## config.mk

```make
export PLATFORM = ihp-sg13g2
export DESIGN_NAME = pc_sequencer
export DESIGN_NICKNAME = d
export VERILOG_FILES = /design/src/rtl/pc_pkg.sv /design/src/rtl/pc_ras.sv /design/src/rtl/pc_sequencer.sv
export SDC_FILE = /design/constraint.sdc
export NUM_CORES = 1
export LEC_CHECK = 0
export CAP_MARGIN = 20
export CELL_PAD_IN_SITES_DETAIL_PLACEMENT = 1
export CELL_PAD_IN_SITES_GLOBAL_PLACEMENT = 2
export CORE_MARGIN = 20
export CORE_UTILIZATION = 35
export CTS_BUF_LIST = sg13g2_buf_8
export DETAILED_ROUTE_END_ITERATION = 8
export DONT_BUFFER_PORTS = 1
export HOLD_SLACK_MARGIN = 0.05
export PLACE_DENSITY = 0.85
export SYNTH_ARGS = -nofsm -noshare
export SYNTH_HDL_FRONTEND = slang
export SYNTH_SLANG_ARGS = --single-unit
```

## constraint.sdc

```tcl
create_clock -name Clk -period 1.64 [get_ports Clk]
set_input_delay 0.328 -clock Clk [delete_from_list [all_inputs] [get_ports Clk]]
set_output_delay 0.328 -clock Clk [all_outputs]
set_load 0.02 [all_outputs]
```

## src/rtl/pc_pkg.sv

```systemverilog
// Shared types and default sizes for the program-counter sequencer.
package pc_pkg;
  localparam int PC_D      = 12;
  localparam int PC_IW     = 5;
  localparam int PC_CW     = 16;
  localparam int RAS_DEPTH = 4;

  typedef enum logic [1:0] {
    ST_IDLE = 2'd0,
    ST_RUN  = 2'd1,
    ST_HALT = 2'd2
  } pc_state_t;
endpackage

```

## src/rtl/pc_ras.sv

```systemverilog
// Circular return-address stack; a push when full overwrites the oldest entry.
module pc_ras
  import pc_pkg::*;
#(
  parameter int D     = PC_D,
  parameter int DEPTH = RAS_DEPTH
) (
  input  logic         clk,
  input  logic         rst_n,
  input  logic         clr,
  input  logic         push,
  input  logic         pop,
  input  logic [D-1:0] push_data,
  output logic [D-1:0] top,
  output logic         empty
);
  localparam int PW = $clog2(DEPTH);
  localparam logic [PW:0] FULL = (PW+1)'(DEPTH);

  logic [D-1:0]  mem [DEPTH];
  logic [PW-1:0] ptr_q;
  logic [PW:0]   cnt_q;

  assign empty = (cnt_q == '0);
  assign top   = mem[ptr_q - 1'b1];

  // Pointer wraps freely; only the occupancy count saturates at DEPTH.
  always_ff @(posedge clk or negedge rst_n) begin
    if (!rst_n) begin
      ptr_q <= '0;
      cnt_q <= '0;
    end else if (clr) begin
      ptr_q <= '0;
      cnt_q <= '0;
    end else if (push) begin
      ptr_q <= ptr_q + 1'b1;
      if (cnt_q != FULL) cnt_q <= cnt_q + 1'b1;
    end else if (pop && !empty) begin
      ptr_q <= ptr_q - 1'b1;
      cnt_q <= cnt_q - 1'b1;
    end
  end

  always_ff @(posedge clk) begin
    if (push) mem[ptr_q] <= push_data;
  end
endmodule

```

## src/rtl/pc_sequencer.sv

```systemverilog
// PC register, run/halt control and retired-instruction counter.
// Define PC_RAS_EN to add the 4-entry return-address stack behind Call/Ret.
module pc_sequencer
  import pc_pkg::*;
#(
  parameter int D  = PC_D,
  parameter int IW = PC_IW,
  parameter int CW = PC_CW
) (
  input  logic          Clk,
  input  logic          Reset,
  input  logic          Start,
  input  logic [D-1:0]  StartAddr,
  input  logic          Stall,
  input  logic          HaltReq,
  input  logic          Jump,
  input  logic          BranchEn,
  input  logic          Cond,
  input  logic [IW-1:0] LutIdx,
  input  logic [D-1:0]  Target,
  input  logic          Call,
  input  logic          Ret,
  output logic [IW-1:0] LutAddr,
  output logic [D-1:0]  PC,
  output logic          Running,
  output logic          Halted,
  output logic [CW-1:0] InstCnt,
  output logic          RasErr
);
  function automatic logic [CW-1:0] sat_inc(input logic [CW-1:0] c);
    return (c == {CW{1'b1}}) ? c : c + 1'b1;
  endfunction

  pc_state_t     state_q, state_d;
  logic [D-1:0]  pc_q, pc_inc, pc_next;
  logic [CW-1:0] cnt_q;
  logic          running_q, halted_q;
  logic          taken;

  assign LutAddr = LutIdx;
  assign taken   = Jump | (BranchEn & Cond);
  assign pc_inc  = pc_q + 1'b1;

`ifdef PC_RAS_EN
  logic         run_go, ras_push, ras_pop, ras_empty, raserr_q;
  logic [D-1:0] ras_top;

  assign run_go   = (state_q == ST_RUN) && !Start && !Stall && !HaltReq;
  assign ras_push = run_go && !taken && Call;
  assign ras_pop  = run_go && !taken && !Call && Ret;

  pc_ras #(.D(D), .DEPTH(RAS_DEPTH)) u_ras (
    .clk       (Clk),
    .rst_n     (Reset),
    .clr       (Start),
    .push      (ras_push),
    .pop       (ras_pop),
    .push_data (pc_inc),
    .top       (ras_top),
    .empty     (ras_empty)
  );

  always_comb begin
    pc_next = pc_inc;
    if (taken || Call)         pc_next = Target;
    else if (Ret && !ras_empty) pc_next = ras_top;
  end

  always_ff @(posedge Clk or negedge Reset) begin
    if (!Reset) raserr_q <= 1'b0;
    else        raserr_q <= ras_pop && ras_empty;
  end
  assign RasErr = raserr_q;
`else
  logic unused_ret;
  assign unused_ret = Ret;

  // Without the stack a call is just a jump and a return falls through.
  always_comb begin
    pc_next = pc_inc;
    if (taken || Call) pc_next = Target;
  end
  assign RasErr = 1'b0;
`endif

  always_comb begin
    state_d = state_q;
    if (Start)                                           state_d = ST_RUN;
    else if (state_q == ST_RUN && !Stall && HaltReq)     state_d = ST_HALT;
  end

  // Start reloads from any state; only an unstalled RUN cycle retires.
  always_ff @(posedge Clk or negedge Reset) begin
    if (!Reset) begin
      state_q   <= ST_IDLE;
      pc_q      <= '0;
      cnt_q     <= '0;
      running_q <= 1'b0;
      halted_q  <= 1'b0;
    end else begin
      state_q   <= state_d;
      running_q <= (state_d == ST_RUN);
      halted_q  <= (state_d == ST_HALT);
      if (Start) begin
        pc_q  <= StartAddr;
        cnt_q <= '0;
      end else if (state_q == ST_RUN && !Stall) begin
        cnt_q <= sat_inc(cnt_q);
        if (!HaltReq) pc_q <= pc_next;
      end
    end
  end

  assign PC      = pc_q;
  assign InstCnt = cnt_q;
  assign Running = running_q;
  assign Halted  = halted_q;
endmodule

```

; After elaboration in Yosys (flattened, before gate mapping)
; Cells that the tools add are included.
[op_classes]
n_shift = 0
n_div = 0
mux = 9
n_addsub = 2
bitwise = 2
magnitude_cmp = 0
n_eq_ne = 6
mul = 0
reduce_logical = 7
[op_table]
columns = op, count
row1 = $mux W12, 4
row2 = $mux W16, 3
row3 = $add A16 B1 Y16 const B, 1
row4 = $eq A16 B16 Y1 const B, 1
row5 = $add A12 B1 Y12 const B, 1
row6 = $eq A2 B1 Y1 const B, 2
row7 = $mux W2, 2
row8 = $ne A2 B2 Y1 const B, 2
row9 = $reduce_and A2 Y1, 2
row10 = $eq A2 B2 Y1 const B, 1
row11 = $logic_and A1 B1 Y1, 2
row12 = $reduce_bool A2 Y1, 1
row13 = $and A1 B1 Y1, 1
row14 = $logic_not A1 Y1, 1
row15 = $logic_or A1 B1 Y1, 1
row16 = $or A1 B1 Y1, 1
[word_totals]
ramBits = 0
rom_bits = 0
memories = 0
latch_bits = 0
word_cells = 31
regBits = 32
input_bits = 39

; Depth between registers and ports, before layout
; Gate-level depths: netlist of run 1.
[logic_depth]
ltp_word = 7
mapped_depth = 6
depth_no_buf = 5

; Least setup slack after synthesis of run 1
; No wires, ideal clock.
[synth_path]
kind = register -> register
from = reg pc_q[1] (netlist: PC[1])
to = reg pc_q[11] (netlist: PC[11])
setup_ps = 120
t_arrival_ps = 1024
setup_slack_ps = 495
t_required_ps = 1520
path_buffers = 0
stages_incl_launch_ff = 6
period_less_slack_ps = 1145
path_cell_list = dfrbpq_1 nand4_1 nor3_2 nand4_1 or4_1 nand4_1
[synth_between]
elab_chain_cells = 5
[synth_rtl]
columns = element, line
row1 = from (decl), pc_sequencer.sv:35  ; logic [D-1:0] pc_q, pc_inc, pc_next;
row2 = from (signal assigned), pc_sequencer.sv:105  ; pc_q <= StartAddr;
row3 = from (signal assigned), pc_sequencer.sv:109  ; if (!HaltReq) pc_q <= pc_next;
row4 = $add A12 B1 Y12, pc_sequencer.sv:42  ; assign pc_inc = pc_q + 1'b1;
row5 = $mux W12, pc_sequencer.sv:81  ; if (taken || Call) pc_next = Target;
row6 = $mux W12, pc_sequencer.sv:109
row7 = $mux W12, pc_sequencer.sv:107  ; end else if (state_q == ST_RUN && !Stall) begin
row8 = $mux W12, pc_sequencer.sv:104  ; if (Start) begin
; Every way passes these cells. The select of a mux whose other input is x is not followed.
; A chain may end at the register's enable or synchronous reset.

; Worst setup path after layout of run 1
[layout_path]
from = reg cnt_q[2] (netlist: InstCnt[2])
to = reg cnt_q[7] (netlist: InstCnt[7])
[layout_between]
elab_chain_cells = 4
elab_cells_between_ends = 7
cone_classes = add/sub: 1 / eq/ne: 2 / mux: 3 / reduce/logical: 1
[layout_rtl]
columns = element, line
row1 = from (decl), pc_sequencer.sv:36  ; logic [CW-1:0] cnt_q;
row2 = from (signal assigned), pc_sequencer.sv:108  ; cnt_q <= sat_inc(cnt_q);
row3 = $add A16 B1 Y16, pc_sequencer.sv:31  ; return (c == {CW{1'b1}}) ? c : c + 1'b1;
row4 = $mux W16, pc_sequencer.sv:31
row5 = $mux W16, pc_sequencer.sv:107
row6 = $mux W16, pc_sequencer.sv:104
; Several ways; a longest one is shown, not always the timed one. The select of a mux whose other input is x is not followed.

==> out/summary.txt, run 1 <==
status: complete, no violations
max incr delay on CP: 0.27 ns
cell leakage power: 347 nW
global-route wire length before repair: 12,200 µm
most used cell, CP: nand4_1
Reg area: 1570 µm²
Starting Density: 0.366
Synth Register Bits: 32
Least-Margin Pin Slew: 0.324 ns
Clock Skew: 0.00115 ns
CTS sink count: 32
Synth Area per Inst: 15.2 µm²
routed length per instance: 34.9 µm
Setup Buffers After CTS: 0
Power Total: 1.90 mW
critical path class: flip-flop to flip-flop
initial antenna violation count: 0
final worst path period share: 0.808
syn_nets: 262
worst vdd ir: 0.00246 V
chip width: 138 µm
Total Routed Length: 7990 µm
share of the synthesized area in the top cell type: 0.463
Resized cells post-CTS: 0
FMAX: 754 MHz
Max Cap Violations: 0
Synth Cell Area: 3390 µm²
core area: 9250 µm²
clock tree from TritonCTS: built
post-synthesis cell type count: 30
routability cong.: 0.551
pwr/cell area: 530 nW/µm²
cells after synthesis: 223
Crit Path Max Fanout: 5
Top Family by Delay on Critical Path: simple AND/OR/NAND/NOR gates
sequential fraction of the synthesis area: 0.463
latest clock arrival within the worst-skew pair: 0.17 ns
FP Rows: 25
Slowest-stage cell, CP: dfrbpq_1
drt pass-1 iters: 4
GRT Total Usage: 0.0588
DP Wirelength: 6110 µm
Layout area overhead: 5.63%
largest net degree at the start of global routing: 40
Ports: 75
Startpoint Class: flip-flop
IO buf count: 0
share of cells above drive strength 1: 0.0568
Worst EP required: 1.69 ns
Worst Path Arrival: 1.38 ns
synth cell count leaders: dfrbpq_1 (32), nor2_1 (25), o21ai_1 (21), nand2_1 (19), buf_1 (14)
Simple-Gate Fraction of Synth Area: 0.292
area of the multi-input gates: 1670 µm²
Fill cells: 665
top cell type by total area after synthesis: dfrbpq_1
WP buf/inv: 0
CP endpoint kind: flip-flop
DRC Markers: 0
Reg clk slew, reported paths: 0.02 ns
CTS Buf Count: 9
critical path cell sequence: nand4_1, or3_1, nor2b_2, nand4_1, mux2_1
HP Class: input pin to flip-flop
Die Area: 19,100 µm²
Longest Clk Path Bufs: 2
Max Slew Vio Count: 0
mux contribution to synthesized area: 0.0429
top post-synthesis cells by area: dfrbpq_1 (46%), o21ai_1 (5.6%), nor2_1 (5.4%)
die height: 138 µm
Tapcells: 0
Hold Vio Cnt, Final: 0
setup TNS: 0 ns
final setup violation count: 0
final net count: 270
vias: 1,521
RSZ-0062 raised after global routing: false
grt ovf: 0
Iteration-0 DRC Markers: 76
max-fanout violation count: 0
hold buffers post-CTS: 0
vias in the first global route: 1,654
area fraction in compound gates after synthesis: 0.137
count leader, synth: dfrbpq_1
CTS H-tree lvls: 3
worst hold slack: 0.224 ns
Root Buffer: buf_8
crit path time final: 1.33 ns
Via density: 6.64
xor-xnor portion of the synthesized cell area: 0.0214
relative slew slack: 0.871
antenna diode count: 0
ys flop type: dfrbpq_1
yosys warns: 1
combinational family with the most area after synthesis: simple AND/OR/NAND/NOR gates
post-route ant nets: 0
-- metrics by stage --
step                utilization  cells  worst slack (ns)  cell area (µm²)
floorplan                     -    223             0.495             3390
global placement          0.364    220             0.334             3360
detailed placement        0.364    220             0.312             3360
CTS                       0.386    229             0.301             3580
global route              0.386    229             0.218             3580
finish                    0.386    229             0.315             3580
-- sequential cells by signal (all words and copies together) (netlist names) --
| name | flops |
|---|---|
| PC | 12 |
| state_q | 2 |
| Running | 1 |
| Halted | 1 |
| InstCnt | 16 |
-- cell usage in the layout, fill, tap and decap left out, types with 2 or more instances in the layout --
master     n
and2_1     8
a221oi_1   5
nand3_1   13
or4_1      2
buf_1     11
nor2_1    25
buf_8      9
o21ai_1   21
a21o_1     3
inv_1      7
and4_1     2
nor3_1    10
nand2_1   19
xor2_1     2
a22oi_1    5
a21oi_1   12
xnor2_1    3
and3_1     2
nand4_1    6
mux2_1     8
or2_1      2
nand2b_1   3
dfrbpq_1  32
nor2b_1   12
-- worst paths after layout --
check	cells after the start	slack [ns]	end	from
worst min-delay path	1	0.22	InstCnt[12]	Start
max in group asynchronous	0	1.35	InstCnt[2]	Reset
min in group asynchronous	0	0.26	PC[8]	Reset
worst max-delay path	5	0.31	InstCnt[7]	InstCnt[2]
worst max register to register	5	0.31	InstCnt[7]	InstCnt[2]
worst min register to register	3	0.36	Halted	state_q[0]
-- cells by family after synthesis --
| group | count (synthesis) |
|---|---|
| xor gates and xnor gates | 5 |
| other | 1 |
| muxes | 8 |
| and+or+nand+nor | 110 |
| DFF | 32 |
| buffers and inverters | 21 |
| AOI/OAI and AO/OA | 46 |
-- routing by layer --
metal	wire length [µm]	GRT usage	vias up
Metal4	33	0	0
Metal1	-	-	819
Metal3	3690	0.0946	7
Metal5	0	0	-
Metal2	4260	0.147	695
-- layout make-up --
type,instances,share of cell area
clock buffer,9,0.0594
inverter,7,0.0107
multi-input combinational,169,0.467
sequential,32,0.438
tie,1,0.00203
timing repair buffer,11,0.0223
-- power by group --
part           switching, mW  total [mW]  internal, mW
Sequential            0.0527        1.16          1.11
Combinational         0.0698       0.119        0.0487
Clock                  0.219       0.621         0.401
Total                  0.341        1.90          1.56
No activity file was read; power rests on OpenSTA's default activity.
==> run 2, diff against run 1 <==
- clock period: 1.64 -> 1.3 ns (I/O delays scaled with it)
==> out/summary.txt, run 2 (synthesis gave the netlist of run 1 again) <==
CTS H-tree lvls: 3 (unchanged)
worst vdd ir: 0.00275 V (+12%)
die height: 138 µm (unchanged)
Least-Margin Pin Slew: 0.322 ns (-0.00234 ns)
R2R Path Start: InstCnt[7]
final net count: 292 (+8.1%)
Clock Skew: 0.00215 ns (+0.000996 ns)
Die Area: 19,100 µm² (unchanged)
Longest Clk Path Bufs: 2 (unchanged)
Post-Place Cells: 242 (+10%)
drt pass-1 iters: 4 (unchanged)
Cell Int Power: 1.97 mW (+27%)
Final Instance Count excl. Fillers: 251 (+9.6%)
CTS Buf Count: 9 (unchanged)
Root Buffer: buf_8
Via density: 6.40 (-3.6%)
IO buf count: 0 (unchanged)
clock tree from TritonCTS: built
worst setup margin: 0.113 ns (-0.201 ns)
final setup violation count: 0 (unchanged)
clock share of power: 0.323 (-0.004)
CP endpoint kind: flip-flop
Starting Density: 0.366 (unchanged)
DP Wirelength: 6280 µm (+2.8%)
worst hold slack: 0.155 ns (-0.0689 ns)
crit path to: InstCnt[12]
Max Cap Violations: 0 (unchanged)
crit path time final: 1.19 ns (-0.139 ns)
vias: 1,607 (+5.7%)
Setup Buffers After CTS: 0 (unchanged)
post-route ant nets: 0 (unchanged)
switching power: 0.431 mW (+26%)
WL Metal2: 4350 µm (+2.0%)
Metal3 routed WL: 3580 µm (-3.1%)
Worst R2R Path Depth: 5 (unchanged)
DRC Markers: 0 (unchanged)
vias in the first global route: 1,723 (+4.2%)
Hold Vio Cnt, Final: 0 (unchanged)
grt ovf: 0 (unchanged)
reg2reg setup slack: 0.11 ns (-0.20 ns)
initial antenna violation count: 0 (unchanged)
chip width: 138 µm (unchanged)
Detail Route Metal4 WL: 17 µm (-48%)
GRT Total Usage: 0.0585 (-0.000313)
relative slew slack: 0.872 (+0.000932)
largest net degree at the start of global routing: 40 (unchanged)
CP startpoint: InstCnt[7]
worst r2r dst: InstCnt[12]
Reg clk slew, reported paths: 0.02 ns (about the same)
core area: 9250 µm² (unchanged)
pre-CTS setup slack: 0.133 ns (-0.179 ns)
Crit Path Max Fanout: 3 (-2)
antenna diode count: 0 (unchanged)
power share of the combinational group: 0.077 (+0.015)
cell leakage power: 335 nW (-3.6%)
final worst path period share: 0.913 (+0.105)
FP Rows: 25 (unchanged)
share of cells above drive strength 1: 0.0558 (-0.000992)
Worst Path Arrival: 1.24 ns (-0.14 ns)
switch share: 0.179 (-0.000506)
Tapcells: 0 (unchanged)
hold buffers post-CTS: 0 (unchanged)
Resized cells post-CTS: 0 (unchanged)
Total Routed Length: 7940 µm (-0.53%)
latest clock arrival within the worst-skew pair: 0.17 ns (about the same)
setup TNS: 0 ns (unchanged)
Iteration-0 DRC Markers: 112 (+47%)
routed length per instance: 31.6 µm (-9.2%)
critical path class: flip-flop to flip-flop
global-route wire length before repair: 12,100 µm (-1.0%)
HP Class: input pin to flip-flop
part of the power in registers: 0.599 (-0.011)
max reg flops: 16 (unchanged)
Worst EP required: 1.35 ns (-0.34 ns)
commonest non-fill, non-tap cells in the layout: dfrbpq_1 (32), buf_1 (32), nor2_1 (25)
Startpoint Class: flip-flop
Ports: 75 (unchanged)
CTS sink count: 32 (unchanged)
routability cong.: 0.552 (+0.22%)
RSZ-0062 raised after global routing: false
max-fanout violation count: 0 (unchanged)
status: complete, no violations
FMAX: 843 MHz (+12%)
Layout area overhead: 10.4%
Max Slew Vio Count: 0 (unchanged)
pwr/cell area: 643 nW/µm² (+21%)
[run 2: cell count changes in the layout (fill, tap and decap cells not counted)]
cell | previous run | this run
buf_1 | 11 | 32
buf_2 | 0 | 1
[run 2: cell type report]
cell class / instances / area (µm²)
fillers: 676 / 5520
flip-flops and latches: 32 / 1570
inverters: 7 / 38.1
clock buffers: 9 / 212
multi-input cells: 169 / 1670
repair buffers: 33 / 241
tie cells: 1 / 7.26
[run 2: through the flow]
stage	util	total power, mW	instance area [µm²]
2_1_floorplan	-	1.59	3390
3_3_place_gp	0.381	1.63	3530
3_5_place_dp	0.381	1.64	3530
4_1_cts	0.404	2.43	3740
5_1_grt	0.404	2.48	3740
6_report	0.404	2.40	3740
[run 2: critical path: stages, from the launching register on]
cell      delay [ns]
dfrbpq_1        0.18
nand4_1         0.26
or2_1           0.19
nor4_1          0.24
xnor2_1         0.15
nor2_1          0.05
[run 2: how the worst min path moves through the flow]
stage,slack (ns),cells past startpoint,endpoint,start
after floorplan,0.32,3,Halted,state_q[0]
after global placement,0.34,1,InstCnt[15],Start
after detailed placement,0.34,1,InstCnt[14],Start
after CTS,0.15,1,InstCnt[14],Start
after global routing,0.18,0,PC[8],Reset
final,0.16,1,InstCnt[13],Start
[run 2: layer usage]
layer   global-route usage  vias up  share of wire
Metal1                   -      864              -
Metal2               0.145      738           0.55
Metal3              0.0952        5           0.45
Metal4                   0        0         0.0021
Metal5                   0        -              0
[run 2: power groups by stage]
stage | sequential [mW] | clock, mW | combinational, mW
2_1_floorplan | 1.47 | 0 | 0.121
3_3_place_gp | 1.45 | 0 | 0.182
3_5_place_dp | 1.45 | 0 | 0.187
4_1_cts | 1.44 | 0.796 | 0.188
5_1_grt | 1.45 | 0.826 | 0.208
6_report | 1.44 | 0.777 | 0.186
